Note: the PDK is modified. The flow below ran on IHP SG13G2 with a modified .lib file, in which the cells' delays, pin capacitances and power were randomly rescaled. The results are therefore not those of the original IHP SG13G2. The other PDK files (.lef, .gds, wire RC) are unchanged.

### config.mk
export PLATFORM = ihp-sg13g2
export DESIGN_NAME = exp6_exibe_sequencia
export DESIGN_NICKNAME = d
export VERILOG_FILES = /design/src/rtl/exp6_pkg.sv /design/src/rtl/exp6_temporizador.sv /design/src/rtl/exp6_exibe_sequencia.sv
export SDC_FILE = /design/constraint.sdc
export NUM_CORES = 1
export LEC_CHECK = 0
export BUFFER_PORTS_ARGS = -buffer_cell sg13g2_buf_2
export CAP_MARGIN = 30
export CORE_UTILIZATION = 31
export CTS_BUF_LIST = sg13g2_buf_8
export DETAILED_ROUTE_END_ITERATION = 8
export LIB_FILES = /design/modified/sg13g2_stdcell_typ_1p20V_25C.lib
export PLACE_DENSITY = 0.55
export REMOVE_ABC_BUFFERS = 1
export SLEW_MARGIN = 25
export SYNTH_ARGS = -nofsm -noshare
export SYNTH_HDL_FRONTEND = slang
export SYNTH_SLANG_ARGS = --single-unit
### constraint.sdc
create_clock -name clock -period 1.8 [get_ports clock]
set_clock_uncertainty 0.1 [all_clocks]
set_input_delay 0.18 -clock clock [delete_from_list [all_inputs] [get_ports clock]]
set_output_delay 0.18 -clock clock [all_outputs]
set_load 0.02 [all_outputs]
### src/rtl/exp6_pkg.sv
// Shared state encodings (value doubles as the db_estado code) and default timing for the sequence presenter.
package exp6_pkg;

   typedef enum logic [3:0] {
      ST_OCIOSO  = 4'h0,
      ST_CARREGA = 4'h1,
      ST_ACENDE  = 4'h2,
      ST_APAGA   = 4'h3,
      ST_FINAL   = 4'hF
   } estado_t;

   localparam int unsigned T_ACESO_DEF   = 1000;
   localparam int unsigned T_APAGADO_DEF = 500;

   function automatic int unsigned max_u(input int unsigned a, input int unsigned b);
      return (a > b) ? a : b;
   endfunction

endpackage

### src/rtl/exp6_temporizador.sv
// Loadable down-counter: carrega loads valor, conta decrements until zero is reached.
module exp6_temporizador #(
   parameter int unsigned W = 4
) (
   input  logic         clock,
   input  logic         reset,
   input  logic         carrega,
   input  logic         conta,
   input  logic [W-1:0] valor,
   output logic         zero
);

   logic [W-1:0] cnt;

   always_ff @(posedge clock) begin
      if (reset)
         cnt <= '0;
      else if (carrega)
         cnt <= valor;
      else if (conta && (cnt != '0))
         cnt <= cnt - W'(1);
   end

   assign zero = (cnt == '0);

endmodule

### src/rtl/exp6_exibe_sequencia.sv
// Presents sequence memory entries 0..limite on the LEDs, each lit then dark, and pulses fim when done.
// Optional abort input is enabled by defining EXP6_EXIBE_ABORTA_EN.
module exp6_exibe_sequencia
   import exp6_pkg::*;
#(
   parameter int unsigned T_ACESO   = T_ACESO_DEF,
   parameter int unsigned T_APAGADO = T_APAGADO_DEF,
   parameter int unsigned ADDR_W    = 4,
   parameter int unsigned DATA_W    = 4
) (
   input  logic              clock,
   input  logic              reset,
   input  logic              iniciar,
   input  logic [ADDR_W-1:0] limite,
   input  logic [DATA_W-1:0] dado,
`ifdef EXP6_EXIBE_ABORTA_EN
   input  logic              abortar,
`endif
   output logic [ADDR_W-1:0] endereco,
   output logic [DATA_W-1:0] leds,
   output logic              ocupado,
   output logic              fim,
   output logic [3:0]        db_estado
);

   localparam int unsigned TMR_W = $clog2(max_u(T_ACESO, T_APAGADO) + 1);

   estado_t           state, state_n;
   logic [ADDR_W-1:0] lim_r, lim_n;
   logic [DATA_W-1:0] led_r, led_n;
   logic [ADDR_W-1:0] end_n;
   logic [DATA_W-1:0] leds_n;
   logic              ocupado_n, fim_n;
   logic              tmr_carrega, tmr_conta, tmr_zero;
   logic [TMR_W-1:0]  tmr_valor;
   logic              abort_req;

`ifdef EXP6_EXIBE_ABORTA_EN
   assign abort_req = abortar;
`else
   assign abort_req = 1'b0;
`endif

   exp6_temporizador #(.W(TMR_W)) u_tmr (
      .clock   (clock),
      .reset   (reset),
      .carrega (tmr_carrega),
      .conta   (tmr_conta),
      .valor   (tmr_valor),
      .zero    (tmr_zero)
   );

   // State and registered outputs
   always_ff @(posedge clock) begin
      if (reset) begin
         state    <= ST_OCIOSO;
         lim_r    <= '0;
         led_r    <= '0;
         endereco <= '0;
         leds     <= '0;
         ocupado  <= 1'b0;
         fim      <= 1'b0;
      end else begin
         state    <= state_n;
         lim_r    <= lim_n;
         led_r    <= led_n;
         endereco <= end_n;
         leds     <= leds_n;
         ocupado  <= ocupado_n;
         fim      <= fim_n;
      end
   end

   // Next state, timer control and next output values
   always_comb begin
      state_n     = state;
      lim_n       = lim_r;
      led_n       = led_r;
      end_n       = endereco;
      tmr_carrega = 1'b0;
      tmr_conta   = 1'b0;
      tmr_valor   = '0;
      case (state)
         ST_OCIOSO: begin
            end_n = '0;
            if (iniciar) begin
               lim_n   = limite;
               state_n = ST_CARREGA;
            end
         end
         ST_CARREGA: begin
            led_n       = dado;
            tmr_carrega = 1'b1;
            tmr_valor   = TMR_W'(T_ACESO - 1);
            state_n     = ST_ACENDE;
         end
         ST_ACENDE: begin
            if (tmr_zero) begin
               tmr_carrega = 1'b1;
               tmr_valor   = TMR_W'(T_APAGADO - 1);
               state_n     = ST_APAGA;
            end else begin
               tmr_conta = 1'b1;
            end
         end
         ST_APAGA: begin
            if (tmr_zero) begin
               // compare before increment so endereco never wraps at the top entry
               if (endereco == lim_r) begin
                  state_n = ST_FINAL;
               end else begin
                  end_n   = endereco + ADDR_W'(1);
                  state_n = ST_CARREGA;
               end
            end else begin
               tmr_conta = 1'b1;
            end
         end
         ST_FINAL: begin
            end_n   = '0;
            state_n = ST_OCIOSO;
         end
         default: begin
            end_n   = '0;
            state_n = ST_OCIOSO;
         end
      endcase

      if (abort_req && (state inside {ST_CARREGA, ST_ACENDE, ST_APAGA})) begin
         end_n   = '0;
         state_n = ST_FINAL;
      end

      leds_n    = (state_n == ST_ACENDE) ? led_n : '0;
      ocupado_n = (state_n inside {ST_CARREGA, ST_ACENDE, ST_APAGA});
      fim_n     = (state_n == ST_FINAL);
   end

   assign db_estado = state;

endmodule

### ihp-sg13g2_excerpts/config.mk
# Some lines of ihp-sg13g2/config.mk
# A value set with ?= is a default, which the design's own settings replace.
export DONT_USE_CELLS += \
sg13g2_lgcp_1 \
sg13g2_sighold \
sg13g2_slgcp_1 \
sg13g2_dfrbp_2
export IO_PLACER_V ?= Metal2
export IO_PLACER_H ?= Metal3
export MIN_ROUTING_LAYER    ?= Metal2
export MAX_ROUTING_LAYER    ?= Metal5
### ihp-sg13g2_excerpts/tech.lef
# Some lines of ihp-sg13g2/lef/sg13g2_tech.lef
LAYER Metal1
  TYPE ROUTING ;
  DIRECTION HORIZONTAL ;
  PITCH 0.42 ;
  WIDTH 0.16 ;
END Metal1
LAYER Metal2
  TYPE ROUTING ;
  DIRECTION VERTICAL ;
  PITCH 0.48 ;
  WIDTH 0.20 ;
END Metal2
LAYER Metal3
  TYPE ROUTING ;
  DIRECTION HORIZONTAL ;
  PITCH 0.42 ;
  WIDTH 0.20 ;
END Metal3
LAYER Metal4
  TYPE ROUTING ;
  DIRECTION VERTICAL ;
  PITCH 0.48 ;
  WIDTH 0.20 ;
END Metal4
LAYER Metal5
  TYPE ROUTING ;
  DIRECTION HORIZONTAL ;
  PITCH 0.42 ;
  WIDTH 0.20 ;
END Metal5
# Some lines of ihp-sg13g2/lef/sg13g2_stdcell.lef
SITE CoreSite
  CLASS CORE ;
  SIZE 0.48 BY 3.78 ;
END CoreSite
### ihp-sg13g2_excerpts/setRC.tcl
# Some lines of ihp-sg13g2/setRC.tcl
# kohm/um and pF/um, for estimates until the routed wires are extracted.
set_layer_rc -layer Metal2 -resistance 2.53519E-03 -capacitance 1.69121E-04
set_layer_rc -layer Metal3 -resistance 1.54329E-03 -capacitance 1.82832E-04
set_layer_rc -layer Metal4 -resistance 6.31424E-04 -capacitance 1.66454E-04
set_layer_rc -layer Metal5 -resistance 6.84051E-04 -capacitance 8.57431E-05
set_wire_rc -signal -resistance 2.07259E-03 -capacitance 1.73072E-04
set_wire_rc -clock -resistance 2.48603E-03 -capacitance 1.44812E-04
### ihp-sg13g2_excerpts/modified/cells.lib
/* modified .lib (not the original values) */
/* An excerpt, not the whole library; the values are the modified ones that the flow read. Cells:
   for some kinds of gate, the type with the most instances after synthesis of the first run. Some
   cells of the worst setup path after layout of the first run are included. Some of that path's
   arcs have their delay table, with only the index points near the path's slews and loads. Where
   several tables fit an arc's edges, the slowest sets its delay; tables that set no delay on this
   path are left out. The other tables are samples, cut to their first index points. Everything else
   is left out. */
/* /design/modified/sg13g2_stdcell_typ_1p20V_25C.lib (modified) */
library (sg13g2_stdcell_typ_1p20V_25C) {
  delay_model : table_lookup;
  capacitive_load_unit (1,pf);
  leakage_power_unit : "1pW";
  time_unit : "1ns";
  voltage_unit : "1V";
  nom_voltage : 1.2;
  power_lut_template (POWER_7x7ds1) {
    variable_1 : input_transition_time;
    variable_2 : total_output_net_capacitance;
  }
  lu_table_template (TIMING_DELAY_7x7ds1) {
    variable_1 : input_net_transition;
    variable_2 : total_output_net_capacitance;
  }
  power_lut_template (passive_POWER_7x1ds1) {
    variable_1 : input_transition_time;
  }
  cell (sg13g2_a21o_1) {
    area : 12.7008;
    pin (X) {
      direction : "output";
      function : "((A1*A2)+B1)";
      timing () {
        related_pin : "B1";
        timing_sense : positive_unate;
        timing_type : combinational;
        when : "(A1 * !A2)";
        cell_rise (TIMING_DELAY_7x7ds1) {
          index_1 ("0.174, 0.3294, 0.6408");
          index_2 ("0.001, 0.0234");
          values ( \
            "0.1623, 0.267573", \
            "0.20678, 0.319185", \
            "0.267634, 0.394792" \
          );
        }
      }
    }
    pin (A1) {
      direction : "input";
      capacitance : 0.00307087;
    }
    pin (A2) {
      direction : "input";
      capacitance : 0.00317229;
    }
    pin (B1) {
      direction : "input";
      capacitance : 0.00297374;
    }
  }
  cell (sg13g2_a21oi_1) {
    area : 9.072;
    cell_leakage_power : 157.978;
    pin (Y) {
      direction : "output";
      function : "!((A1*A2)+B1)";
      internal_power () {
        related_pin : "B1";
        rise_power (POWER_7x7ds1) {
          index_1 ("0.0186, 0.0966, 0.174");
          index_2 ("0.001, 0.0234");
          values ( \
            "0.00216068, 0.00259179", \
            "0.00210341, 0.00235201", \
            "0.00225179, 0.00227825" \
          );
        }
      }
    }
    pin (A1) {
      direction : "input";
      capacitance : 0.00340573;
    }
    pin (A2) {
      direction : "input";
      capacitance : 0.00344592;
    }
    pin (B1) {
      direction : "input";
      capacitance : 0.00325247;
    }
  }
  cell (sg13g2_and2_1) {
    area : 9.072;
    cell_leakage_power : 107.336;
    pin (X) {
      direction : "output";
      function : "(A*B)";
      timing () {
        related_pin : "A";
        timing_sense : positive_unate;
        timing_type : combinational;
        cell_rise (TIMING_DELAY_7x7ds1) {
          index_1 ("0.0186, 0.0966");
          index_2 ("0.001, 0.0234, 0.039");
          values ( \
            "0.0948054, 0.193167, 0.255663", \
            "0.140837, 0.24059, 0.302977" \
          );
        }
      }
    }
    pin (A) {
      direction : "input";
      capacitance : 0.00259341;
    }
    pin (B) {
      direction : "input";
      capacitance : 0.00258684;
    }
  }
  cell (sg13g2_buf_1) {
    area : 7.2576;
    cell_leakage_power : 99.2853;
    pin (X) {
      direction : "output";
      function : "A";
      timing () {
        related_pin : "A";
        timing_sense : positive_unate;
        timing_type : combinational;
        cell_rise (TIMING_DELAY_7x7ds1) {
          index_1 ("0.0186, 0.0966, 0.174");
          index_2 ("0.001, 0.0234");
          values ( \
            "0.0586471, 0.136072", \
            "0.0979097, 0.176089", \
            "0.12247, 0.201519" \
          );
        }
      }
    }
    pin (A) {
      direction : "input";
      capacitance : 0.00255763;
    }
  }
  cell (sg13g2_dfrbpq_1) {
    area : 48.9888;
    cell_leakage_power : 730.038;
    pin (Q) {
      direction : "output";
      function : "IQ";
      timing () {
        related_pin : "CLK";
        timing_sense : non_unate;
        timing_type : rising_edge;
        cell_fall (TIMING_DELAY_7x7ds1) {
          index_1 ("0.0186, 0.0966, 0.174");
          index_2 ("0.0234, 0.039");
          values ( \
            "0.286492, 0.333911", \
            "0.338189, 0.385796", \
            "0.372787, 0.420342" \
          );
        }
      }
    }
    pin (CLK) {
      direction : "input";
      capacitance : 0.00315744;
      internal_power () {
        rise_power (passive_POWER_7x1ds1) {
          index_1 ("0.0186, 0.0966");
          values ( \
            "0.0118201, 0.0114067" \
          );
        }
      }
    }
    pin (D) {
      direction : "input";
      capacitance : 0.00161837;
    }
    pin (RESET_B) {
      direction : "input";
      capacitance : 0.00579879;
    }
    ff (IQ,IQN) {
      clear : "RESET_B'";
      clocked_on : "CLK";
      next_state : "D";
    }
  }
  cell (sg13g2_inv_1) {
    area : 5.4432;
    cell_leakage_power : 56.0728;
    pin (Y) {
      direction : "output";
      function : "!(A)";
      timing () {
        related_pin : "A";
        timing_sense : negative_unate;
        timing_type : combinational;
        cell_rise (TIMING_DELAY_7x7ds1) {
          index_1 ("0.0186, 0.0966");
          index_2 ("0.001, 0.0234");
          values ( \
            "0.0220042, 0.0908397", \
            "0.0426217, 0.136296" \
          );
        }
      }
    }
    pin (A) {
      direction : "input";
      capacitance : 0.00266673;
    }
  }
  cell (sg13g2_mux2_1) {
    area : 18.144;
    cell_leakage_power : 204.461;
    pin (X) {
      direction : "output";
      function : "(!S*A0)+(S*A1)";
      timing () {
        related_pin : "A0";
        timing_sense : positive_unate;
        timing_type : combinational;
        cell_rise (TIMING_DELAY_7x7ds1) {
          index_1 ("0.0186, 0.0966, 0.174");
          index_2 ("0.001, 0.0234, 0.039");
          values ( \
            "0.0832059, 0.157582, 0.204333", \
            "0.120608, 0.195335, 0.242187", \
            "0.14606, 0.221728, 0.26873" \
          );
        }
      }
    }
    pin (A0) {
      direction : "input";
      capacitance : 0.00361472;
    }
    pin (A1) {
      direction : "input";
      capacitance : 0.00374999;
    }
    pin (S) {
      direction : "input";
      capacitance : 0.0065654;
    }
  }
  cell (sg13g2_nand2_1) {
    area : 7.2576;
    cell_leakage_power : 86.9328;
    pin (Y) {
      direction : "output";
      function : "!(A*B)";
    }
    pin (A) {
      direction : "input";
      capacitance : 0.0041846;
    }
    pin (B) {
      direction : "input";
      capacitance : 0.00431827;
    }
  }
  cell (sg13g2_nand2b_2) {
    area : 14.5152;
    pin (Y) {
      direction : "output";
      function : "!(!A_N*B)";
      timing () {
        related_pin : "B";
        timing_sense : negative_unate;
        timing_type : combinational;
        cell_fall (TIMING_DELAY_7x7ds1) {
          index_1 ("0.0966, 0.174, 0.3294, 0.6408");
          index_2 ("0.001, 0.0468");
          values ( \
            "0.059229, 0.207859", \
            "0.0734969, 0.251631", \
            "0.0928605, 0.320496", \
            "0.120876, 0.423346" \
          );
        }
      }
    }
    pin (A_N) {
      direction : "input";
      capacitance : 0.00318954;
    }
    pin (B) {
      direction : "input";
      capacitance : 0.00814271;
    }
  }
  cell (sg13g2_nor2_1) {
    area : 7.2576;
    cell_leakage_power : 59.7049;
    pin (Y) {
      direction : "output";
      function : "!(A+B)";
      internal_power () {
        related_pin : "B";
        rise_power (POWER_7x7ds1) {
          index_1 ("0.0186, 0.0966");
          index_2 ("0.001, 0.0234, 0.039");
          values ( \
            "0.00165321, 0.00196243, 0.00196429", \
            "0.00159147, 0.00177497, 0.00180125" \
          );
        }
      }
    }
    pin (A) {
      direction : "input";
      capacitance : 0.00377044;
    }
    pin (B) {
      direction : "input";
      capacitance : 0.00361963;
    }
  }
  cell (sg13g2_nor3_2) {
    area : 16.3296;
    pin (Y) {
      direction : "output";
      function : "!(A+B+C)";
      timing () {
        related_pin : "A";
        timing_sense : negative_unate;
        timing_type : combinational;
        cell_rise (TIMING_DELAY_7x7ds1) {
          index_1 ("0.0186, 0.0966, 0.174");
          index_2 ("0.001, 0.0468");
          values ( \
            "0.0851809, 0.334906", \
            "0.115766, 0.368283", \
            "0.133926, 0.394802" \
          );
        }
      }
    }
    pin (A) {
      direction : "input";
      capacitance : 0.00714202;
    }
    pin (B) {
      direction : "input";
      capacitance : 0.00713223;
    }
    pin (C) {
      direction : "input";
      capacitance : 0.00690909;
    }
  }
  cell (sg13g2_nor4_1) {
    area : 10.8864;
    pin (Y) {
      direction : "output";
      function : "!(A+B+C+D)";
      timing () {
        related_pin : "C";
        timing_sense : negative_unate;
        timing_type : combinational;
        cell_rise (TIMING_DELAY_7x7ds1) {
          index_1 ("0.0966, 0.174");
          index_2 ("0.001, 0.0234, 0.039");
          values ( \
            "0.148311, 0.476272, 0.700687", \
            "0.169027, 0.506139, 0.730729" \
          );
        }
      }
    }
    pin (A) {
      direction : "input";
      capacitance : 0.00370357;
    }
    pin (B) {
      direction : "input";
      capacitance : 0.00372372;
    }
    pin (C) {
      direction : "input";
      capacitance : 0.00368569;
    }
    pin (D) {
      direction : "input";
      capacitance : 0.00351241;
    }
  }
  cell (sg13g2_o21ai_1) {
    area : 9.072;
    cell_leakage_power : 162.099;
    pin (Y) {
      direction : "output";
      function : "!((A1+A2)*B1)";
      timing () {
        related_pin : "A1";
        timing_sense : negative_unate;
        timing_type : combinational;
        cell_rise (TIMING_DELAY_7x7ds1) {
          index_1 ("0.0186, 0.0966, 0.174");
          index_2 ("0.001, 0.0234");
          values ( \
            "0.0561469, 0.187847", \
            "0.0800926, 0.215067", \
            "0.0956626, 0.238363" \
          );
        }
      }
    }
    pin (A1) {
      direction : "input";
      capacitance : 0.00343898;
    }
    pin (A2) {
      direction : "input";
      capacitance : 0.00340741;
    }
    pin (B1) {
      direction : "input";
      capacitance : 0.00327382;
    }
  }
  cell (sg13g2_or3_1) {
    area : 12.7008;
    cell_leakage_power : 119.485;
    pin (X) {
      direction : "output";
      function : "(A+B+C)";
    }
    pin (A) {
      direction : "input";
      capacitance : 0.00326873;
    }
    pin (B) {
      direction : "input";
      capacitance : 0.00318481;
    }
    pin (C) {
      direction : "input";
      capacitance : 0.00302788;
    }
  }
  cell (sg13g2_or4_2) {
    area : 16.3296;
    pin (X) {
      direction : "output";
      function : "(A+B+C+D)";
      timing () {
        related_pin : "A";
        timing_sense : positive_unate;
        timing_type : combinational;
        cell_fall (TIMING_DELAY_7x7ds1) {
          index_1 ("0.0966, 0.174");
          index_2 ("0.001, 0.0468, 0.078");
          values ( \
            "0.278513, 0.392064, 0.441541", \
            "0.299594, 0.413506, 0.462647" \
          );
        }
      }
    }
    pin (A) {
      direction : "input";
      capacitance : 0.00323558;
    }
    pin (B) {
      direction : "input";
      capacitance : 0.00314386;
    }
    pin (C) {
      direction : "input";
      capacitance : 0.00310401;
    }
    pin (D) {
      direction : "input";
      capacitance : 0.00299636;
    }
  }
  cell (sg13g2_tiehi) {
    area : 7.2576;
    cell_leakage_power : 50.5175;
    pin (L_HI) {
      direction : "output";
      function : "1";
    }
  }
  cell (sg13g2_xor2_1) {
    area : 14.5152;
    cell_leakage_power : 219.932;
    pin (X) {
      direction : "output";
      function : "(A^B)";
      timing () {
        related_pin : "A";
        timing_sense : non_unate;
        timing_type : combinational;
        cell_rise (TIMING_DELAY_7x7ds1) {
          index_1 ("0.0186, 0.0966, 0.174");
          index_2 ("0.001, 0.0234, 0.039");
          values ( \
            "0.0892638, 0.289814, 0.42717", \
            "0.132756, 0.340126, 0.477929", \
            "0.159372, 0.382478, 0.521434" \
          );
        }
      }
    }
    pin (A) {
      direction : "input";
      capacitance : 0.0053431;
    }
    pin (B) {
      direction : "input";
      capacitance : 0.00477612;
    }
  }
}
Results with the modified .lib:
==> The excerpt's cells in the synthesized netlist of the first run <==
{ "synth_cell_usage": {"columns": ["cell_type", "n", "total_area_um2"], "rows": [
  ["dfrbpq_1", 30, 1469.7],
  ["a21oi_1", 19, 172.4],
  ["nor2_1", 19, 137.9],
  ["o21ai_1", 12, 108.9],
  ["nand2_1", 12, 87.1],
  ["inv_1", 8, 43.5],
  ["mux2_1", 5, 90.7],
  ["xor2_1", 5, 72.6],
  ["nor4_1", 4, 43.5],
  ["and2_1", 4, 36.3],
  ["buf_1", 4, 29.0],
  ["nor3_2", 3, 49.0],
  ["a21o_1", 2, 25.4],
  ["or3_1", 2, 25.4],
  ["or4_2", 1, 16.3],
  ["nand2b_2", 1, 14.5],
  ["tiehi", 1, 7.3],
  ["types not in the excerpt (11)", 39, 420.9],
  ["all cells", 171, 2850.4]
]} }

==> Slew, load and delay along the final worst setup path of the first run <==
Loads are pin plus wire capacitance. Wire resistance can move a delay away from a plain table lookup.
{ "layout_path_start": {"path_kind": "reg2reg", "launch_clk_at_ns": 0.2106} }
{ "layout_path_arcs": {"columns": ["cell_type", "arc", "edge_in_out", "input_wire_delay_ns", "in_slew_ns", "fanout", "load_cap_pF", "arc_delay_ns", "out_arrival_ns"], "rows": [
  ["dfrbpq_1", "CLK to Q", "rise to fall", 0.0000, 0.0308, 4, 0.0235, 0.2948, 0.5054],
  ["or4_2", "A to X", "fall to fall", 0.0002, 0.1069, 4, 0.0234, 0.3368, 0.8424],
  ["nor3_2", "A to Y", "fall to rise", 0.0003, 0.0916, 5, 0.0293, 0.2697, 1.1123],
  ["nand2b_2", "B to Y", "rise to fall", 0.0006, 0.2660, 3, 0.0143, 0.1452, 1.2581],
  ["nor4_1", "C to Y", "fall to rise", 0.0001, 0.1100, 1, 0.0042, 0.1986, 1.4568],
  ["a21o_1", "B1 to X", "rise to rise", 0.0000, 0.1787, 1, 0.0028, 0.1722, 1.6290]
]} }
{ "layout_path_end": {"t_arrival_ns": 1.6290, "t_required_ns": 1.7474, "setup_slack_ns": 0.1184} }

Results with the modified .lib:
==> results.cfg, run 1 <==
[yosys]
yosysSeqAreaShare_pct = 51.6
synth_cells = 171
synth_cell_types = 28
yosys_warnings = 1
synth_seq_cells = 30
syn_area_mm2 = 0.00285
syn_avg_cell_area_um2 = 16.7

[final_layout]
drive_above_1_share_pct = 18.7
nFillCells = 559
final_common_cell = tiehi
final_util_pct = 41.9
antenna_cells = 0
finalNetCount = 263
areaGrowthSynthToFinish_pct = 27.4
final_cell_mix = 30 x tiehi, 29 x dfrbpq_1, 27 x buf_2

[floorplan]
tapcell.inserted = 0
start_util_pct = 32.9
die_area_mm2 = 0.0171
core.rowCount = 24
ios = 25
core_area_mm2 = 0.00867
die_h_um = 131
dieWidth_um = 131

[clock_network]
clock_path_buffers = 2
cts_buffers = 9
clk_latency_ns = 0.21
clk_pin_slew_ns = 0.03
tritoncts = built
h-tree-depth = 3
clock-sinks = 30
root_buffer = buf_8

[setup_path]
end_kind = flip-flop
reg2reg_from = u_tmr.cnt[3]$_SDFFE_PP0P_
ff2ff_path_depth = 5
timing.rr.end = endereco[1]$_SDFFE_PP0P_
path_class = flip-flop to flip-flop
path_max_fanout = 5
crit_family = simple AND/OR/NAND/NOR gates
crit_path_start_kind = flip-flop
arrival_ns = 1.63
cp_cell_sequence = or4_2 -> nor3_2 -> nand2b_2 -> nor4_1 -> a21o_1
r2r_slack_ns = 0.12
max_stage_delay_ns = 0.34
crit_buf_inv = 0
crit_path_top_delay_cell = or4_2
required_ns = 1.75

[power_and_ir_drop]
ir_drop_uv = 4950
p_per_area_mw_per_mm2 = 592
total_leakage_power_nw = 294
finalPower_w = 0.00215

[placed_design]
dpl.hpwl_um = 3920
port_buffers = 24
globalplace.congestion = 0.501

[routing]
drt-metal2-wl_um = 2510
vias = 1333
avgRoutedWirePerCell_um = 20.3
ant_nets = 0
drtIter0Drc = 66
drt-pass1-iter-count = 4
wl_metal3_um = 2520
wl_metal4_um = 93
wl_um = 5130
avgViaCountPerCell = 5.29
drc = 0

[global_routing]
grt_usage_pct = 4.37
grt_pass1_vias = 1304
grt_overflow_total = 0
grt_max_degree = 9
grt_pass1_wl_um = 8000
antenna_found_initial = 0

[timing]
finalMaxSlewViolations = 0
final_hold_viol_count = 0
rsz0062_at_grt = no
layout_min_cycle_time_ns = 1.68
fmax_mhz = 595
tightest_slew_ns = 0.272
maxSlewHeadroom_pct = 89.2
setup_viol = 0
drv_fanout = 0
finalCritPeriodShare_pct = 93.4
tns_ns = 0

[hold_path]
holdPathEnd = db_estado[0]$_SDFF_PP0_
min_from = reset
hold_path_class = input pin to flip-flop
min_path_cells = 2

[flow_run]
maxCapViolations = 0

[run_status]
status = completed
==> worst max path at each step <==
stage	startpoint	endpoint	cells past startpoint
floorplan	db_estado[2]$_SDFF_PP0_	u_tmr.cnt[5]$_SDFFE_PP0P_	5
global placement	u_tmr.cnt[4]$_SDFFE_PP0P_	endereco[1]$_SDFFE_PP0P_	5
detailed placement	u_tmr.cnt[4]$_SDFFE_PP0P_	endereco[1]$_SDFFE_PP0P_	5
CTS	u_tmr.cnt[4]$_SDFFE_PP0P_	endereco[1]$_SDFFE_PP0P_	5
global route	db_estado[1]$_SDFF_PP0_	u_tmr.cnt[6]$_SDFFE_PP0P_	6
finish	u_tmr.cnt[3]$_SDFFE_PP0P_	endereco[1]$_SDFFE_PP0P_	5
==> layout make-up <==
type                    instances  area (µm²)  share of cell area (%)
clock inverters                 2        10.9                   0.300
clock buffers                   9         212                    5.85
multi-input cells             127        1290                    35.6
repair buffers                 46         383                    10.5
tie cells                      30         218                    6.00
inverters                       8        43.5                    1.20
flip-flops and latches         30        1470                    40.5
==> flip-flops by register name, indices dropped and copies added (netlist names) <==
name       flops
u_tmr.cnt     10
endereco       4
led_r          4
leds           4
lim_r          4
db_estado      3
ocupado        1
==> synthesized netlist by cell type <==
cell,count,area (µm²)
a21o_1,2,25.4
a21oi_1,19,172
a221oi_1,1,14.5
and2_1,4,36.3
buf_1,4,29.0
buf_2,1,9.07
dfrbpq_1,30,1470
inv_1,8,43.5
mux2_1,5,90.7
nand2_1,12,87.1
nand2b_1,5,45.4
nand2b_2,1,14.5
nand3_1,6,54.4
nand3b_1,3,38.1
nor2_1,19,138
nor2b_1,6,54.4
nor2b_2,2,25.4
nor3_1,9,81.6
nor3_2,3,49.0
nor4_1,4,43.5
nor4_2,3,65.3
o21ai_1,12,109
or2_1,2,18.1
or3_1,2,25.4
or4_2,1,16.3
tiehi,1,7.26
xnor2_1,1,14.5
xor2_1,5,72.6
==> metrics by stage <==
stage | hold slack, ns | instances | setup WS, ns | instance area, µm²
final | 0.130 | 252 | 0.118 | 3630
after floorplan | 0.151 | 195 | 0.0170 | 3020
after CTS | 0.122 | 246 | 0.0921 | 3590
after global routing | 0.121 | 252 | 0.00548 | 3630
after detailed placement | 0.349 | 235 | 0.106 | 3360
after global placement | 0.338 | 235 | 0.152 | 3360
==> logic make-up (layout without fill, tap and decap cells) <==
family / after synthesis / after routing / synth area share [%]
AO/OA/AOI/OAI: 34 / 34 / 11.3
flip-flops: 30 / 30 / 51.6
AND/OR/NAND/NOR: 82 / 82 / 27.8
other: 1 / 30 / 0.255
buffers and inverters: 13 / 65 / 2.86
XOR/XNOR: 6 / 6 / 3.06
multiplexers: 5 / 5 / 3.18
==> worst register-to-register path: stages, from the launching register on <==
cell and delay [ns]:
dfrbpq_1 0.29, or4_2 0.34, nor3_2 0.27, nand2b_2 0.15, nor4_1 0.20, a21o_1 0.17
==> report_power, final <==
part	internal, W	total, W	switching, W
sequential	0.00109	0.00115	0.0000606
clock	0.000327	0.000537	0.000210
combinational	0.000177	0.000463	0.000286
==> metal layers <==
layer	GRT usage, %	vias up	share of wire (%)
Metal5	0	-	0
Metal4	0	0	1.8
Metal3	7.65	15	49
Metal2	10.1	574	49
Metal1	-	744	-
==> timing repair <==
action / in CTS / in global routing
hold buffers: 0 / 0
setup buffers: 0 / 6
gates resized for setup: 0 / 1
setup endpoints to repair: 0 / 3
Note: power is estimated with default switching activity, not from simulation.
==> inputs of run 2 (changes only) <==
--- a/config.mk
+++ b/config.mk
@@ -12,8 +12,10 @@
 export DETAILED_ROUTE_END_ITERATION = 8
 export LIB_FILES = /design/modified/sg13g2_stdcell_typ_1p20V_25C.lib
 export PLACE_DENSITY = 0.55
+export RECOVER_POWER = 50
 export REMOVE_ABC_BUFFERS = 1
 export SLEW_MARGIN = 25
 export SYNTH_ARGS = -nofsm -noshare
 export SYNTH_HDL_FRONTEND = slang
+export SYNTH_HIERARCHICAL = 1
 export SYNTH_SLANG_ARGS = --single-unit
Results with the modified .lib:
==> run 2 against run 1 <==
  * Setup slack got worse by 0.31 ns
  * Highest routed layer unchanged
  * Critical path type unchanged
  * Largest power group unchanged
  * Sequential cell count stayed put
  * Clock power down 0.7%
  * Largest cell class unchanged
  * Synthesized area grew 1.3%
  * Design area grew 12%
  * The run now ends with setup timing unresolved
==> results.cfg, run 2 <==
[power_and_ir_drop]
ir_drop_uv = 3670
total_leakage_power_nw = 300
p_per_area_mw_per_mm2 = 596
finalPower_w = 0.00243

[setup_path]
required_ns = 1.73
end_kind = flip-flop
path_class = flip-flop to flip-flop
reg2reg_from = u_tmr/cnt[4]$_SDFFE_PP0P_
arrival_ns = 1.91
r2r_slack_ns = -0.19
path_max_fanout = 3
ff2ff_path_depth = 11
endpoint = u_tmr/cnt[5]$_SDFFE_PP0P_
crit_path_start_kind = flip-flop
timing.rr.end = u_tmr/cnt[5]$_SDFFE_PP0P_
crit_path_start = u_tmr/cnt[4]$_SDFFE_PP0P_

[timing]
finalCritPeriodShare_pct = 110
tightest_slew_ns = 0.323
maxSlewHeadroom_pct = 87.1
fmax_mhz = 503
postLayoutSetupSlackWorst_ns = -0.187
final_hold_viol_count = 0
rsz0062_at_grt = yes
finalMaxSlewViolations = 0
drv_fanout = 0
setup_viol = 21
layout_min_cycle_time_ns = 1.99

[placed_design]
placedCellCount = 270
port_buffers = 24
globalplace.congestion = 0.510
dpl.hpwl_um = 4150

[floorplan]
ios = 25
die_area_mm2 = 0.0173
start_util_pct = 31.8
tapcell.inserted = 0
core_area_mm2 = 0.00907
die_h_um = 132
dieWidth_um = 132
core.rowCount = 25

[yosys]
synth_area_leaders = dfrbpq_1 51%, a21oi_1 5.7%, nand2_1 4.0%
syn_avg_cell_area_um2 = 16.4
synth_top_area_share_pct = 50.9
synth_cell_types = 33
ys.flop_type = dfrbpq_1
synth_top_area_cell = dfrbpq_1
netlist_top_cells_count = 30 x dfrbpq_1, 18 x a21oi_1, 16 x nand2_1
yosys_warnings = 4
synth_cells = 176
synth_seq_cells = 30
synth.most_common_cell = dfrbpq_1
yosysSeqAreaShare_pct = 50.9
syn_area_mm2 = 0.00289

[routing]
vias = 1492
drtIter0Drc = 77
wl_um = 5540
avgRoutedWirePerCell_um = 19.5
avgViaCountPerCell = 5.25
drc = 0
ant_nets = 0
drt-pass1-iter-count = 4

[hold_path]
hold_path_class = input pin to flip-flop
min_path_cells = 2

[clock_network]
clk_pin_slew_ns = 0.03
root_buffer = buf_8
h-tree-depth = 3
clock_path_buffers = 2
clock-sinks = 30
clk_latency_ns = 0.21
ctsHoldBuffers = 0
cts_buffers = 9
tritoncts = built

[final_layout]
final_common_cell = buf_1
areaGrowthSynthToFinish_pct = 41.4
finalNonFillerCells = 284
antenna_cells = 0
final_cell_mix = 50 x buf_1, 30 x tiehi, 27 x dfrbpq_1, 18 x buf_2
finalNetCount = 295
multi_input_area_mm2 = 0.00138
max_flop_register = u_tmr/cnt
nFillCells = 569
largest_reg_flops = 10
regArea_mm2 = 0.00148
drive_above_1_share_pct = 23.6

[global_routing]
antenna_found_initial = 0
grt_pass1_vias = 1485
grt_usage_pct = 4.68
grt_overflow_total = 0
grt_max_degree = 9
grt_pass1_wl_um = 8830

[flow_run]
maxCapViolations = 0

[run_status]
status = finished, violations left
failed_checks = setup timing
run 2: changes by cell type after synthesis, moves of 3 or more:
| cell | change |
|---|---|
| nor3_2 | -3 |
| nor2b_1 | +5 |
| nand4_1 | +3 |
| nor2_1 | -11 |
| xnor2_1 | +3 |
| a221oi_1 | +3 |
| xor2_1 | -5 |
| nand2_1 | +4 |
| inv_1 | +5 |
run 2: how the worst min path moves through the flow:
stage	start	to	slack (ns)
4_1_cts	dado[3]	led_r[3]$_SDFF_PP0_	0.13
6_report	reset	u_tmr/cnt[9]$_SDFFE_PP0P_	0.14
3_5_place_dp	led_r[3]$_SDFF_PP0_	led_r[3]$_SDFF_PP0_	0.34
3_3_place_gp	led_r[3]$_SDFF_PP0_	led_r[3]$_SDFF_PP0_	0.34
5_1_grt	dado[3]	led_r[3]$_SDFF_PP0_	0.14
2_1_floorplan	reset	db_estado[0]$_SDFF_PP0_	0.15
run 2: kinds of logic (layout without fill, tap and decap cells):
kind of cell	after synthesis	after routing	share of synthesized area [%]
simple gates	79	79	26.1
compound gates	37	37	12.8
flops	30	30	50.9
buf+inv	18	98	4.27
mux	5	5	3.14
xor+xnor	4	4	2.01
other cells	3	31	0.754
run 2: layout make-up:
class,instances,share of cell area (%)
multi-input cells,125,33.7
tie cells,31,5.51
clock inverters,2,0.267
flip-flops and latches,30,36.1
clock buffers,9,5.20
repair buffers,74,17.2
inverters,13,2.04
run 2: layer usage:
layer / wire length [µm] / GRT usage [%] / vias up
Metal5: 0 / 0 / -
Metal4: 88 / 0 / 0
Metal3: 2350 / 7.28 / 19
Metal2: 3110 / 12.1 / 654
Metal1: - / - / 819
run 2: through the flow:
step	cell area, µm²	hold slack, ns	util [%]	setup slack, ns	setup TNS [ns]
2_1_floorplan	3040	0.151	-	-0.766	-9.07
3_3_place_gp	3650	0.338	40.2	-0.248	-2.79
3_5_place_dp	3650	0.341	40.2	-0.246	-3.07
4_1_cts	4040	0.131	44.5	-0.168	-1.97
5_1_grt	4080	0.138	45.0	-0.341	-6.14
6_report	4080	0.136	45.0	-0.187	-2.52
run 2: what timing repair did:
action | CTS | global route
gates cloned | 0 | 0
setup buffers | 3 | 1
pin swaps | 24 | 16
endpoints found under the setup margin | 21 | 22
gates resized for setup | 22 | 11
run 2: worst max-delay path, cell delays in order, from the launching register on:
cell	delay [ns]
dfrbpq_2	0.26
nor4_2	0.23
nand2_1	0.17
nor3_2	0.22
nand3b_1	0.23
nand2_2	0.12
buf_8	0.13
inv_8	0.03
buf_1	0.07
o21ai_1	0.05
nor3_2	0.07
nor3_2	0.12
run 2: power by group:
group | switching, W | total [W] | internal (W)
clock network | 0.000206 | 0.000533 | 0.000327
logic | 0.000429 | 0.000746 | 0.000317
registers | 0.0000400 | 0.00116 | 0.00112
==> inputs of run 3 (changes only) <==
--- a/config.mk
+++ b/config.mk
@@ -17,5 +17,4 @@
 export SLEW_MARGIN = 25
 export SYNTH_ARGS = -nofsm -noshare
 export SYNTH_HDL_FRONTEND = slang
-export SYNTH_HIERARCHICAL = 1
 export SYNTH_SLANG_ARGS = --single-unit
Results with the modified .lib:
==> run 3 against run 2 <==
  * The run now ends clean
  * Sequential share of layout area rose by 4.7 points
  * Worst hold slack lost 0.016 ns
  * Power fell by 12%
  * Register-to-register slack gained 0.31 ns
  * Largest power group unchanged
  * Final cell count down 11%
  * Count of clock-buffer cells in the layout unchanged
==> results.cfg, run 3 (same netlist as run 1, synthesis figures left out) <==
[run_status]
status = completed

[final_layout]
finalNetCount = 263
largest_reg_flops = 10
multi_input_area_mm2 = 0.00129
antenna_cells = 0
final_cell_mix = 33 x buf_1, 30 x tiehi, 29 x dfrbpq_1, 19 x nor2_1, 19 x a21oi_1
max_flop_register = u_tmr.cnt
nFillCells = 563
regArea_mm2 = 0.00147
drive_above_1_share_pct = 13.1
finalNonFillerCells = 252
final_common_cell = buf_1
areaGrowthSynthToFinish_pct = 26.5

[global_routing]
grt_usage_pct = 4.37
grt_overflow_total = 0
antenna_found_initial = 0
grt_pass1_wl_um = 8000
grt_max_degree = 9
grt_pass1_vias = 1304

[placed_design]
dpl.hpwl_um = 3920
placedCellCount = 235
port_buffers = 24
dp_slack_ns = 0.106
globalplace.congestion = 0.501

[routing]
ant_nets = 0
avgRoutedWirePerCell_um = 20.3
wl_metal3_um = 2510
drt-metal2-wl_um = 2500
drc = 0
avgViaCountPerCell = 5.27
wl_metal4_um = 93
wl_um = 5110
drt-pass1-iter-count = 4
vias = 1328
drtIter0Drc = 63

[power_and_ir_drop]
p_per_area_mw_per_mm2 = 595
ir_drop_uv = 4330
p_switching_w = 0.000555
internal_power_w = 0.00159
power_frac_seq_pct = 53.6
comb_power_share_pct = 21.4
clock_power_share_pct = 25.0
switching_share_pct = 25.9
total_leakage_power_nw = 294

[clock_network]
cts_buffers = 9
root_buffer = buf_8
clock-sinks = 30
ctsHoldBuffers = 0
clk_pin_slew_ns = 0.03
clock_path_buffers = 2
tritoncts = built
clk_latency_ns = 0.21
h-tree-depth = 3

[hold_path]
hold_path_class = input pin to flip-flop
min_from = reset
min_path_cells = 2
holdPathEnd = db_estado[0]$_SDFF_PP0_

[setup_path]
crit_path_start_kind = flip-flop
crit_family = simple AND/OR/NAND/NOR gates
arrival_ns = 1.63
timing.rr.end = endereco[1]$_SDFFE_PP0P_
path_class = flip-flop to flip-flop
cp_cell_sequence = or4_2 -> nor3_2 -> nand2b_2 -> nor4_1 -> a21o_1
crit_path_top_delay_cell = or4_2
reg2reg_from = u_tmr.cnt[3]$_SDFFE_PP0P_
path_max_fanout = 5
r2r_slack_ns = 0.12
end_kind = flip-flop
ff2ff_path_depth = 5
crit_buf_inv = 0
max_stage_delay_ns = 0.34
crit_path_start = u_tmr.cnt[3]$_SDFFE_PP0P_
required_ns = 1.75

[floorplan]
die_area_mm2 = 0.0171
ios = 25
tapcell.inserted = 0
core.rowCount = 24
core_area_mm2 = 0.00867
die_h_um = 131
start_util_pct = 32.9
dieWidth_um = 131

[timing]
setup_viol = 0
rsz0062_at_grt = no
layout_min_cycle_time_ns = 1.68
tns_ns = 0
hold_ws_ns = 0.120
tightest_slew_ns = 0.272
postLayoutSetupSlackWorst_ns = 0.119
finalMaxSlewViolations = 0
maxSlewHeadroom_pct = 89.2
final_hold_viol_count = 0
fmax_mhz = 595
drv_fanout = 0
finalCritPeriodShare_pct = 93.4

[flow_run]
maxCapViolations = 0
==> run 3: cell types whose count changed in the layout (fill, tap and decap cells not counted), sizes merged, moves of 3 or more <==
cell / change
nor2b: -5
nand4: -3
xor2: +5
buf: -28
a221oi: -3
nor2: +10
inv: -5
nand2: -5
xnor2: -3
nor4: +3
nor3: +5
==> run 3: per-layer routing <==
metal   GRT usage [%]  vias up  part of all wire (%)
Metal5              0        -                 0.078
Metal4              0        2                   1.8
Metal3           7.65       18                    49
Metal2           10.1      564                    49
Metal1              -      744                     -
==> run 3: layout make-up <==
class	count	area share, %
tie	30	6.04
sequential	30	40.8
timing repair buffer	46	9.91
clock buffer	9	5.89
clock inverter	2	0.302
multi-input combinational	127	35.8
inverter	8	1.21
==> run 3: worst max path at each step <==
| stage | to | slack, ns | depth (start not counted) |
|---|---|---|---|
| 6_report | endereco[1]$_SDFFE_PP0P_ | 0.12 | 5 |
| 5_1_grt | u_tmr.cnt[6]$_SDFFE_PP0P_ | 0.01 | 6 |
| 4_1_cts | endereco[1]$_SDFFE_PP0P_ | 0.09 | 5 |
| 3_5_place_dp | endereco[1]$_SDFFE_PP0P_ | 0.11 | 5 |
| 3_3_place_gp | endereco[1]$_SDFFE_PP0P_ | 0.15 | 5 |
| 2_1_floorplan | u_tmr.cnt[5]$_SDFFE_PP0P_ | 0.02 | 5 |
==> run 3: stage by stage <==
step | power [W] | instance area, µm² | utilization (%)
4_1_cts | 0.00214 | 3590 | 41.4
2_1_floorplan | 0.00147 | 3020 | -
5_1_grt | 0.00227 | 3610 | 41.6
6_report | 0.00215 | 3610 | 41.6
3_5_place_dp | 0.00159 | 3360 | 38.8
3_3_place_gp | 0.00159 | 3360 | 38.8
==> run 3: repair_timing <==
item                       4_1_cts  5_1_grt
gates resized for setup          0        1
setup endpoints to repair        0        3
setup buffers                    0        6
==> run 3: power by group through the flow <==
stage               Sequential [W]  Combinational, W  Clock (W)
floorplan                  0.00116          0.000310          0
global placement           0.00116          0.000436          0
detailed placement         0.00116          0.000435          0
CTS                        0.00115          0.000437   0.000553
global route               0.00116          0.000519   0.000587
finish                     0.00115          0.000460   0.000536
